==> src/rtl/alu_fun_arbiter.sv <==
`default_nettype none
// ============================================================================
// Module      : alu_fun_arbiter
// Description : Round-robin issuer driving the ALU_FUN select for four
//               requesters, with result-valid / timeout completion and Ack.
// Revision    : 1.0 - initial release
// ============================================================================
module alu_fun_arbiter #(
    parameter int TIMEOUT = 15
) (
    input  logic       CLK,
    input  logic       RST,
    input  logic [3:0] Req,
    input  logic       ALU_OUT_VALID,
    output logic [1:0] ALU_FUN,
    output logic       ALU_Issue,
    output logic [3:0] Grant,
    output logic [3:0] Ack,
    output logic       Timeout_Err,
    output logic       Busy
);

    localparam logic [7:0] C_TIMEOUT = 8'(TIMEOUT);

    typedef enum logic [1:0] {
        ST_IDLE  = 2'd0,
        ST_ISSUE = 2'd1,
        ST_WAIT  = 2'd2,
        ST_DONE  = 2'd3
    } state_t;

    state_t     state_q, state_d;
    logic [1:0] fun_q, fun_d;
    logic       issue_q, issue_d;
    logic [3:0] grant_q, grant_d;
    logic [3:0] ack_q, ack_d;
    logic       terr_q, terr_d;
    logic       busy_q, busy_d;
    logic [7:0] cnt_q, cnt_d;
    logic [1:0] last_q, last_d;

    logic       win_found;
    logic [1:0] win_idx;
    logic [7:0] cnt_inc;

    assign cnt_inc = cnt_q + 8'd1;

    // Search starts one past the last-served requester and wraps modulo 4.
    always_comb begin
        logic [1:0] cand;
        win_found = 1'b0;
        win_idx   = 2'd0;
        cand      = 2'd0;
        for (int i = 1; i <= 4; i++) begin
            cand = last_q + 2'(i);
            if (!win_found && Req[cand]) begin
                win_found = 1'b1;
                win_idx   = cand;
            end
        end
    end

    always_comb begin
        state_d = state_q;
        fun_d   = fun_q;
        issue_d = issue_q;
        grant_d = grant_q;
        ack_d   = ack_q;
        terr_d  = terr_q;
        busy_d  = busy_q;
        cnt_d   = cnt_q;
        last_d  = last_q;
        case (state_q)
            ST_IDLE: begin
                if (win_found) begin
                    state_d = ST_ISSUE;
                    grant_d = 4'b0001 << win_idx;
                    fun_d   = win_idx;
                    issue_d = 1'b1;
                    busy_d  = 1'b1;
                end
            end
            ST_ISSUE: begin
                issue_d = 1'b0;
                cnt_d   = 8'd0;
                state_d = ST_WAIT;
            end
            ST_WAIT: begin
                // A valid on the same edge as the timeout takes precedence.
                if (ALU_OUT_VALID) begin
                    state_d = ST_DONE;
                    ack_d   = grant_q;
                    terr_d  = 1'b0;
                end else begin
                    cnt_d = cnt_inc;
                    if (cnt_inc == C_TIMEOUT) begin
                        state_d = ST_DONE;
                        ack_d   = grant_q;
                        terr_d  = 1'b1;
                    end
                end
            end
            ST_DONE: begin
                grant_d = 4'd0;
                ack_d   = 4'd0;
                busy_d  = 1'b0;
                terr_d  = 1'b0;
                last_d  = fun_q;
                state_d = ST_IDLE;
            end
            default: begin
                state_d = ST_IDLE;
            end
        endcase
    end

    always_ff @(posedge CLK or posedge RST) begin
        if (RST) begin
            state_q <= ST_IDLE;
            fun_q   <= 2'd0;
            issue_q <= 1'b0;
            grant_q <= 4'd0;
            ack_q   <= 4'd0;
            terr_q  <= 1'b0;
            busy_q  <= 1'b0;
            cnt_q   <= 8'd0;
            last_q  <= 2'd3;
        end else begin
            state_q <= state_d;
            fun_q   <= fun_d;
            issue_q <= issue_d;
            grant_q <= grant_d;
            ack_q   <= ack_d;
            terr_q  <= terr_d;
            busy_q  <= busy_d;
            cnt_q   <= cnt_d;
            last_q  <= last_d;
        end
    end

    assign ALU_FUN     = fun_q;
    assign ALU_Issue   = issue_q;
    assign Grant       = grant_q;
    assign Ack         = ack_q;
    assign Timeout_Err = terr_q;
    assign Busy        = busy_q;

endmodule
`default_nettype wire
==> config.mk <==
export PLATFORM = ihp-sg13g2
export DESIGN_NAME = alu_fun_arbiter
export DESIGN_NICKNAME = d
export VERILOG_FILES = /design/src/rtl/alu_fun_arbiter.sv
export SDC_FILE = /design/constraint.sdc
export NUM_CORES = 1
export LEC_CHECK = 0
export ABC_CLOCK_PERIOD_IN_PS = 3150
export BUFFER_PORTS_ARGS = -buffer_cell sg13g2_buf_2
export CAP_MARGIN = 25
export CORE_ASPECT_RATIO = 0.5
export CORE_MARGIN = 20
export CORE_UTILIZATION = 31
export DETAILED_ROUTE_END_ITERATION = 10
export HOLD_SLACK_MARGIN = 0.02
export RECOVER_POWER = 25
export SLEW_MARGIN = 20
export SYNTH_ARGS = -nofsm -noshare
export SYNTH_HDL_FRONTEND = slang
export SYNTH_SLANG_ARGS = --single-unit
==> constraint.sdc <==
create_clock -name CLK -period 3.15 [get_ports CLK]
set_input_delay 0.315 -clock CLK [delete_from_list [all_inputs] [get_ports CLK]]
set_output_delay 0.315 -clock CLK [all_outputs]
set_load 0.1 [all_outputs]
; ---- After elaboration in Yosys (flattened, before gate mapping)
; Cells that the tools add are included.
[word_totals]
ff_bits = 25
latchBits = 0
ramBits = 0
rom_bits = 0
in_bits = 7
output_inout_bits = 13
word_cells = 75
n_memories = 0
[op_classes]
n_addsub = 4
n_mul = 0
n_div = 0
order_cmp = 4
n_eq_ne = 7
shifts = 1
n_mux = 33
n_bitwise = 0
n_reduce_logical = 17
[op_table]
columns = op, count
row1 = one-hot mux 4 bit (2 select lines), 2
row2 = one-hot mux 8 bit (2 select lines), 1
row3 = two-way mux 2 bit, 7
row4 = < comparator 2 x 3 -> 1 bit (second input constant), 4
row5 = two-way mux 4 bit, 3
row6 = AND reduction 2 bit, 6
row7 = two-way mux 1 bit, 11
row8 = adder 8 x 1 -> 8 bit (second input constant), 1
row9 = binary-select mux 1 bit (select 2 bit), 4
row10 = == test 8 x 4 -> 1 bit (second input constant), 1
row11 = two-way mux 8 bit, 1
row12 = one-hot mux 2 bit (4 select lines), 1
row13 = nonzero test 2 bit, 4
row14 = one-hot mux 1 bit (2 select lines), 3
row15 = adder 2 bit (second input constant), 2
row16 = == test 2 bit (second input constant), 2
row17 = inequality test 2 bit (second input constant), 2
row18 = left shift 1 x 2 -> 4 bit (first input constant), 1
row19 = logical AND 1 bit, 3
row20 = zero test 1 bit, 3
row21 = inequality test 3 bit (second input constant), 1
row22 = adder 2 x 1 -> 2 bit (second input constant), 1
row23 = == test 2 x 1 -> 1 bit (second input constant), 1
row24 = zero test 2 bit, 1

; ---- Longest topological paths before layout
; Gate-level depths: netlist of run 1.
[logic_depth]
depth_word = 16
mapped_depth = 6
ltp_nobuf = 5

; ---- Worst setup path after synthesis of run 1
; OpenSTA, ideal clock, no wires.
[synth_path]
path_kind = reg2reg
startpoint = register cnt_q[2]
endpoint = register ack_q[0] (netlist: Ack[0])
setup_time_ns = 0.126
arrival_ns = 1.089
required_time_ns = 3.024
setup_slack_ns = 1.935
path_stages_with_launch = 6
n_path_buf = 0
period_less_slack_ns = 1.215
cell_sequence = dfrbpq_1 > nand4_1 > or2_1 > and2_1 > a221oi_1 > mux2_1
[synth_between]
elab_chain_len = 4
[synth_lines]
columns = element, line
row1 = from (decl), 39  ; logic [7:0] cnt_q, cnt_d;
row2 = from (signal assigned), 136  ; cnt_q <= cnt_d;
row3 = adder 8 x 1 -> 8 bit, 46  ; assign cnt_inc = cnt_q + 8'd1;
row4 = == test 8 x 4 -> 1 bit, 96  ; if (cnt_inc == C_TIMEOUT) begin
row5 = inequality test 3 bit (no line), --
row6 = AND reduction 2 bit (no line), --
row7 = to (signal assigned), 133  ; ack_q <= ack_d;
row8 = to (decl), 36  ; logic [3:0] ack_q, ack_d;
; No other way between the ends.
; A chain may end at the register's enable or synchronous reset.

; ---- Worst setup path after layout of run 1
[layout_path]
startpoint = register cnt_q[0]
endpoint = register ack_q[1] (netlist: Ack[1])
; Same word-level chain as after synthesis.

==> impl_metrics.ini, run 1 <==
[cells_and_area]
fin_nets = 181
drive_gt1_share_pct = 15.4
fillers = 451
instances_no_fill = 175
design_area_um2 = 2650
area_growth_pct = 10.5
final_common_cell = dfrbpq_1
antenna_cells = 0
mostFrequentLayoutCells = 25 x dfrbpq_1, 21 x o21ai_1, 19 x buf_2, 12 x nor2_1, 11 x inv_1
post-route-util_pct = 37.7

[grt]
grt-ovfl-total = 0
antenna_found_initial = 0
grt_max_degree = 9
grt_first_pass_wirelength_mm = 6.67
grt_usage_pct = 3.47
grt_pass1_vias = 1067

[hold_path]
hold_class = reg2reg

[power_and_ir_drop]
leakagePower_nw = 285
ir_worst_vdd_mv = 2.56
power.density_nw_per_um2 = 491
finalPower_mw = 1.30

[clock_tree]
cts_sinks = 25
clockBufferDepth = 2
insertion_delay_ps = 190
ctsHtreeMaxLevel = 2
cts_made_buffers = 5
cts_root_buf = buf_4
path_clk_slew_ps = 50
post-cts-setup-buffer-count = 0
post_cts_resized = 0
cts_hold_buf = 0
tritoncts = built

[synthesis]
synth_area_leaders = dfrbpq_1 51%, o21ai_1 7.9%, mux2_1 4.5%
yosysTopAreaCellShare_pct = 51.0
yosysSeqAreaShare_pct = 51.0
synth_top_area_cell = dfrbpq_1
synth_cell_types = 27
netlist_area_um2 = 2400
yosys_warnings = 1
ys.flop_type = dfrbpq_1
synth_compound_area_share_pct = 13.6
syn_inst = 145
synthXorXnorAreaFrac_pct = 1.81
synthesis.nets = 152
synth.avg_cell_area_um2 = 16.6
synth_comb_area_leader = simple AND/OR/NAND/NOR gates
synthMuxAreaShare_pct = 4.53
ys_ff_latch = 25
yosys.area_share.simple_pct = 24.8

[detailed_routing]
routed_wl_mm = 4.03
post_drt_wl_per_cell_um = 23.0
antenna_left = 0
viasPerCell = 6.01
num_vias = 1051
detail_route.iter0.violations = 95
firstDrtPassIters = 4
drc = 0

[worst_setup_path]
crit_chain = nand4_1 > or2_1 > and2_1 > a221oi_1 > mux2_1
cp_num_buf_inv = 0
critPathMaxStageDelay_ps = 320
path_delay_family = simple AND/OR/NAND/NOR gates
path_max_fanout = 7
arrival_ps = 1440
end_kind = register
slowest_stage = a221oi_1
critPathKind = reg2reg
required_ps = 3230
regToRegSetupSlack_ps = 1780
cp-start-kind = register

[floorplan]
pin_count = 20
die_area_um2 = 16800
core_area_um2 = 7050
rows = 15
tap_cells = 0
initial_core_util_pct = 34.1
die_x_um = 164
fp.dieH_um = 102

[timing]
timing.final.ws_setup_ps = 1780
min_period_ps = 1370
setup_viol = 0
skew_ps = 3.15
tns_ps = 0
hold_slack_ps = 298
relSlewSlack_pct = 84.7
rsz0062_at_grt = false
tightest_slew_ps = 383
hold_viol_final = 0
drv_slew = 0
drv_fanout = 0
final.period_utilization_pct = 43.4
max_freq_mhz = 732

[run_status]
outcome = finished, final reports clean

[placed_design]
pre_cts_slack_ps = 1810
place.gp.congestion = 0.494
dpl_cell_area_um2 = 2570
hpwl_mm = 3.19
port_buffers = 19
dp.cells = 167

[flow_run]
cap_violations = 0
-- logic make-up (layout without fill, tap and decap cells) --
kind of cell | count (synthesis) | after routing
compound gates | 34 | 34
xor+xnor | 3 | 3
buf+inv | 12 | 42
flops | 25 | 25
mux | 6 | 6
simple gates | 65 | 65
-- where the power goes --
part           switching, mW  internal (mW)
Clock                 0.0663         0.0615
Sequential            0.0614          0.576
Combinational          0.383          0.154
Total                  0.510          0.792
-- per-layer routing --
metal | global-route usage (%) | up-vias | part of all wire (%) | routed length (um)
Metal1 | - | 581 | - | -
Metal2 | 8.60 | 462 | 55 | 2230
Metal3 | 5.59 | 8 | 44 | 1760
Metal4 | 0 | 0 | 0.89 | 36
Metal5 | 0 | - | 0 | 0
-- worst paths after layout --
check	from	cells after the start	endpoint
worst max-delay path	cnt_q[0]$_DFFE_PP0P_	5	Ack[1]$_DFFE_PP0P_
worst min-delay path	Timeout_Err$_DFFE_PP0P_	2	Timeout_Err$_DFFE_PP0P_
worst max register to register	cnt_q[0]$_DFFE_PP0P_	5	Ack[1]$_DFFE_PP0P_
worst min register to register	Timeout_Err$_DFFE_PP0P_	2	Timeout_Err$_DFFE_PP0P_
max in group asynchronous	RST	4	cnt_q[4]$_DFFE_PP0P_
min in group asynchronous	RST	2	cnt_q[0]$_DFFE_PP0P_
-- cell usage after synthesis, types with 3 or more instances --
cell type / count
a21oi_1: 7
a22oi_1: 3
and2_1: 4
dfrbpq_1: 25
inv_1: 8
mux2_1: 6
nand2_1: 10
nand2b_1: 5
nand3_1: 4
nand3b_1: 5
nor2_1: 12
nor2b_1: 7
nor3_1: 5
o21ai_1: 21
or2_1: 5
xor2_1: 3
-- flip-flops by register name (all words and copies together) (netlist names) --
register     count
cnt_q            8
Ack              4
Grant            4
ALU_FUN          2
last_q           2
state_q          2
ALU_Issue        1
Busy             1
Timeout_Err      1
-- tightest hold or removal path, stage by stage (launching register included) --
cell and delay [ps]:
dfrbpq_1 190, a21oi_1 50, a21oi_1 30
-- final cells by class --
cell class / count / area (um^2) / area share (%)
multi-input cells: 108 / 1070 / 40.5
clock inverters: 3 / 16.3 / 0.615
inverters: 8 / 43.5 / 1.64
clock buffers: 5 / 72.6 / 2.73
repair buffers: 26 / 223 / 8.41
flip-flops and latches: 25 / 1220 / 46.1
Note: power is estimated with default switching activity, not from simulation.
==> run 2: changes to the inputs <==
--- a/config.mk
+++ b/config.mk
@@ -5,7 +5,7 @@
 export SDC_FILE = /design/constraint.sdc
 export NUM_CORES = 1
 export LEC_CHECK = 0
-export ABC_CLOCK_PERIOD_IN_PS = 3150
+export ABC_CLOCK_PERIOD_IN_PS = 1300
 export BUFFER_PORTS_ARGS = -buffer_cell sg13g2_buf_2
 export CAP_MARGIN = 25
 export CORE_ASPECT_RATIO = 0.5
==> constraint.sdc (replaced) <==
create_clock -name CLK -period 1.3 [get_ports CLK]
set_input_delay 0.13 -clock CLK [delete_from_list [all_inputs] [get_ports CLK]]
set_output_delay 0.13 -clock CLK [all_outputs]
set_load 0.1 [all_outputs]
==> run 2 against run 1 <==
Compared with the run above:
- critical path depth unchanged
- first-iteration DRC count fell by 65%
- die area is the same
- sequential power increased by 140%
- final cell count is 1.7% higher
- clock skew grew 2.6 ps
- register-to-register slack got worse by 1700 ps
- worst setup slack lost 1700 ps
- flip-flop and latch count unchanged
- via count grew 2.1%
- critical endpoint unchanged
- largest cell class unchanged
- largest power group unchanged
==> impl_metrics.ini, run 2 (same netlist as run 1, synthesis figures left out) <==
[detailed_routing]
detail_route.iter0.violations = 33
viasPerCell = 6.03
wl_metal4_um = 24
antenna_left = 0
routed_wl_mm = 4.07
route.metal3.wl_mm = 1.88
num_vias = 1073
wl_metal2_mm = 2.16
post_drt_wl_per_cell_um = 22.8
drc = 0
firstDrtPassIters = 4

[placed_design]
hpwl_mm = 3.18
port_buffers = 19
pre_cts_slack_ps = 111
place.gp.congestion = 0.494

[timing]
drv_fanout = 0
tns_ps = 0
setup_viol = 0
drv_slew = 0
rsz0062_at_grt = false
relSlewSlack_pct = 87.9
tightest_slew_ps = 303
hold_viol_final = 0
timing.final.ws_setup_ps = 112
max_freq_mhz = 842
skew_ps = 5.79
min_period_ps = 1190
final.period_utilization_pct = 91.4

[run_status]
outcome = finished, final reports clean

[floorplan]
tap_cells = 0
fp.dieH_um = 102
pin_count = 20
die_area_um2 = 16800
core_area_um2 = 7050
initial_core_util_pct = 34.1
rows = 15
die_x_um = 164

[cells_and_area]
mostFrequentLayoutCells = 25 x dfrbpq_1, 21 x o21ai_1, 19 x buf_2, 12 x nor2_1, 11 x inv_1
largest_reg_flops = 8
final_common_cell = dfrbpq_1
antenna_cells = 0
top_register = cnt_q
fillers = 471
area_growth_pct = 11.4
drive_gt1_share_pct = 15.2
fin_nets = 184

[grt]
grt_max_degree = 9
grt_pass1_vias = 1082
antenna_found_initial = 0
grt_usage_pct = 3.46
grt_first_pass_wirelength_mm = 6.68
grt-ovfl-total = 0

[clock_tree]
cts_sinks = 25
cts_root_buf = buf_4
post-cts-setup-buffer-count = 0
cts_hold_buf = 0
cts_made_buffers = 5
path_clk_slew_ps = 50
insertion_delay_ps = 190
tritoncts = built
ctsHtreeMaxLevel = 2
clockBufferDepth = 2
post_cts_resized = 0

[worst_setup_path]
critPathKind = reg2reg
path_max_fanout = 6
cp-start-kind = register
required_ps = 1380
arrival_ps = 1270
end_kind = register

[flow_run]
cap_violations = 0

[power_and_ir_drop]
ir_worst_vdd_mv = 9.05
finalPower_mw = 3.16
power.density_nw_per_um2 = 1180
leakagePower_nw = 280

[hold_path]
hold_class = in2reg
[run 2: changes by cell type in the layout (fill, tap and decap cells not counted)]
cell   before  now
buf_1       7   10
[run 2: path summary, 6_finish.rpt]
check	depth (start not counted)	slack (ps)	from	endpoint
worst max-delay path	5	110	cnt_q[2]$_DFFE_PP0P_	Ack[1]$_DFFE_PP0P_
worst min-delay path	4	170	ALU_OUT_VALID	cnt_q[1]$_DFFE_PP0P_
worst max register to register	5	110	cnt_q[2]$_DFFE_PP0P_	Ack[1]$_DFFE_PP0P_
worst min register to register	1	300	ALU_FUN[0]$_DFFE_PP0P_	last_q[0]$_DFFE_PP1P_
max in group asynchronous	3	770	RST	ALU_FUN[1]$_DFFE_PP0P_
min in group asynchronous	2	240	RST	Busy$_DFFE_PP0P_
[run 2: where the power goes]
group | internal [mW] | switching (mW)
combinational | 0.381 | 0.923
sequential | 1.40 | 0.143
clock | 0.149 | 0.169
[run 2: final cells by class]
cell class,instances,area (um^2),share of cell area [%]
flip-flops and latches,25,1220,45.8
multi-input cells,108,1070,40.1
repair buffers,29,245,9.15
clock buffers,5,72.6,2.71
inverters,8,43.5,1.63
clock inverters,3,16.3,0.610
[run 2: layer usage]
metal / up-vias / track usage (%) / share of wire (%)
Metal3: 7 / 5.93 / 46
Metal1: 589 / - / -
Metal2: 477 / 8.12 / 53
Metal5: - / 0 / 0
Metal4: 0 / 0 / 0.59
[run 2: critical path: stages, from the launching register on]
cell      delay (ps)
dfrbpq_1         240
nand2_1          110
or4_2            250
a221oi_1         140
buf_1            150
mux2_1           180
[run 2: through the flow]
step	cell area, um^2	instances	utilization [%]	hold slack [ps]
3_5_place_dp	2590	170	36.7	289
2_1_floorplan	2400	145	-	276
6_report	2680	178	38.0	174
3_3_place_gp	2590	170	36.7	280
5_1_grt	2680	178	38.0	187
4_1_cts	2680	178	38.0	167
==> run 3: changes to the inputs <==
==> constraint.sdc (replaced) <==
create_clock -name CLK -period 1.3 [get_ports CLK]
set_input_delay 0.26 -clock CLK [delete_from_list [all_inputs] [get_ports CLK]]
set_output_delay 0.26 -clock CLK [all_outputs]
set_load 0.1 [all_outputs]
==> run 3 against run 2 <==
Compared with the run above:
- non-clock buffer count up 1
- highest routed layer unchanged
- via count down 1.2%
- routed wire length down 0.71%
- die area unchanged
- critical path type unchanged
- flip-flop and latch count unchanged
- worst setup slack worse by 19 ps
- clock skew down 2.0 ps
- final cell count up 0.56%
- sequential share of layout area down 0.12 points
- largest power group unchanged
- combinational power about the same
- fmax down 1.6%
- critical endpoint unchanged
- worst hold slack better by 120 ps
==> impl_metrics.ini, run 3 (same netlist as run 1, synthesis figures left out) <==
[run_status]
outcome = finished, final reports clean

[cells_and_area]
drive_gt1_share_pct = 15.1
final_common_cell = dfrbpq_1
instances_no_fill = 179
antenna_cells = 0
top_register = cnt_q
largest_reg_flops = 8
fin_nets = 185
mostFrequentLayoutCells = 25 x dfrbpq_1, 21 x o21ai_1, 19 x buf_2, 12 x nor2_1
area_growth_pct = 11.7

[power_and_ir_drop]
power.density_nw_per_um2 = 1180
p_seq_share_pct = 48.9
switching_power_mw = 1.24
leakagePower_nw = 282
ir_worst_vdd_mv = 10.4
swShare_pct = 39.2
p_comb_share_pct = 40.9
p_int_mw = 1.93
finalPower_mw = 3.17
clock_power_share_pct = 10.2

[timing]
min_period_ps = 1210
setup_viol = 0
final.period_utilization_pct = 92.9
tns_ps = 0
max_freq_mhz = 828
relSlewSlack_pct = 87.3
rsz0062_at_grt = false
hold_viol_final = 0
drv_fanout = 0
tightest_slew_ps = 319
drv_slew = 0
skew_ps = 3.84

[detailed_routing]
num_vias = 1060
firstDrtPassIters = 4
wl_metal4_um = 61
detail_route.iter0.violations = 58
routed_wl_mm = 4.04
drc = 0
post_drt_wl_per_cell_um = 22.6
viasPerCell = 5.92
antenna_left = 0
wl_metal2_mm = 2.15
route.metal3.wl_mm = 1.82
highest-signal-layer = Metal4

[placed_design]
dp.cells = 171
hpwl_mm = 3.06
place.gp.congestion = 0.493
port_buffers = 19

[floorplan]
rows = 15
die_x_um = 164
pin_count = 20
die_area_um2 = 16800
core_area_um2 = 7050
fp.dieH_um = 102
initial_core_util_pct = 34.1
tap_cells = 0

[clock_tree]
ctsHtreeMaxLevel = 2
post_cts_resized = 0
tritoncts = built
insertion_delay_ps = 200
path_clk_slew_ps = 50
cts_made_buffers = 5
cts_sinks = 25
post-cts-setup-buffer-count = 0
cts_root_buf = buf_4
cts_hold_buf = 0
clockBufferDepth = 2

[worst_setup_path]
required_ps = 1380
arrival_ps = 1290
end_kind = register
path_max_fanout = 6
critPathKind = reg2reg
cp-start-kind = register

[grt]
grt_first_pass_wirelength_mm = 6.56
grt-ovfl-total = 0
antenna_found_initial = 0
grt_pass1_vias = 1114
grt_max_degree = 9
grt_usage_pct = 3.45

[flow_run]
cap_violations = 0

[hold_path]
hold_class = reg2reg
## run 3: cell types whose count changed in the layout (fill, tap and decap cells not counted)
| cell | before | now |
|---|---|---|
| buf_1 | 10 | 11 |
## run 3: layer usage
layer   vias to the layer above  global-route usage (%)
Metal1                      592                       -
Metal2                      454                    8.04
Metal3                       14                    5.97
Metal4                        0                       0
Metal5                        -                       0
## run 3: power groups by stage
| stage | Combinational, mW | Clock [mW] | Sequential [mW] |
|---|---|---|---|
| floorplan | 0.565 | 0 | 2.06 |
| global route | 1.40 | 0.364 | 1.57 |
| finish | 1.30 | 0.324 | 1.55 |
| detailed placement | 1.31 | 0 | 1.57 |
| global placement | 1.30 | 0 | 1.56 |
| CTS | 1.31 | 0.336 | 1.55 |
## run 3: stage by stage
stage               utilization, %  setup WS (ps)  instance area [um^2]  hold slack [ps]
global route                  38.1           13.1                  2680              299
finish                        38.1           92.6                  2680              291
CTS                           38.1            107                  2690              289
detailed placement            36.8            125                  2600              285
global placement              36.8            133                  2600              281
floorplan                        -           84.9                  2400              284
## run 3: worst max-delay path, stage by stage, from the launching register on
cell and delay [ps]:
dfrbpq_1 250, nand2_1 120, or4_2 250, a221oi_1 140, buf_1 160, mux2_1 180
## run 3: worst paths after layout
check                                             start  cells after the start  slack [ps]                       to
worst max-delay path               cnt_q[2]$_DFFE_PP0P_                      5          90       Ack[1]$_DFFE_PP0P_
worst min-delay path            Timeout_Err$_DFFE_PP0P_                      2         290  Timeout_Err$_DFFE_PP0P_
worst max register to register     cnt_q[2]$_DFFE_PP0P_                      5          90       Ack[1]$_DFFE_PP0P_
worst min register to register  Timeout_Err$_DFFE_PP0P_                      2         290  Timeout_Err$_DFFE_PP0P_
max in group asynchronous                           RST                      3         590     cnt_q[0]$_DFFE_PP0P_
min in group asynchronous                           RST                      2         440     Grant[3]$_DFFE_PP0P_
## run 3: final cells by class
class                      instances  area [um^2]
clock buffer                       5         72.6
clock inverter                     3         16.3
inverter                           8         43.5
timing repair buffer              30          252
sequential                        25         1220
fill                             454         4370
multi-input combinational        108         1070
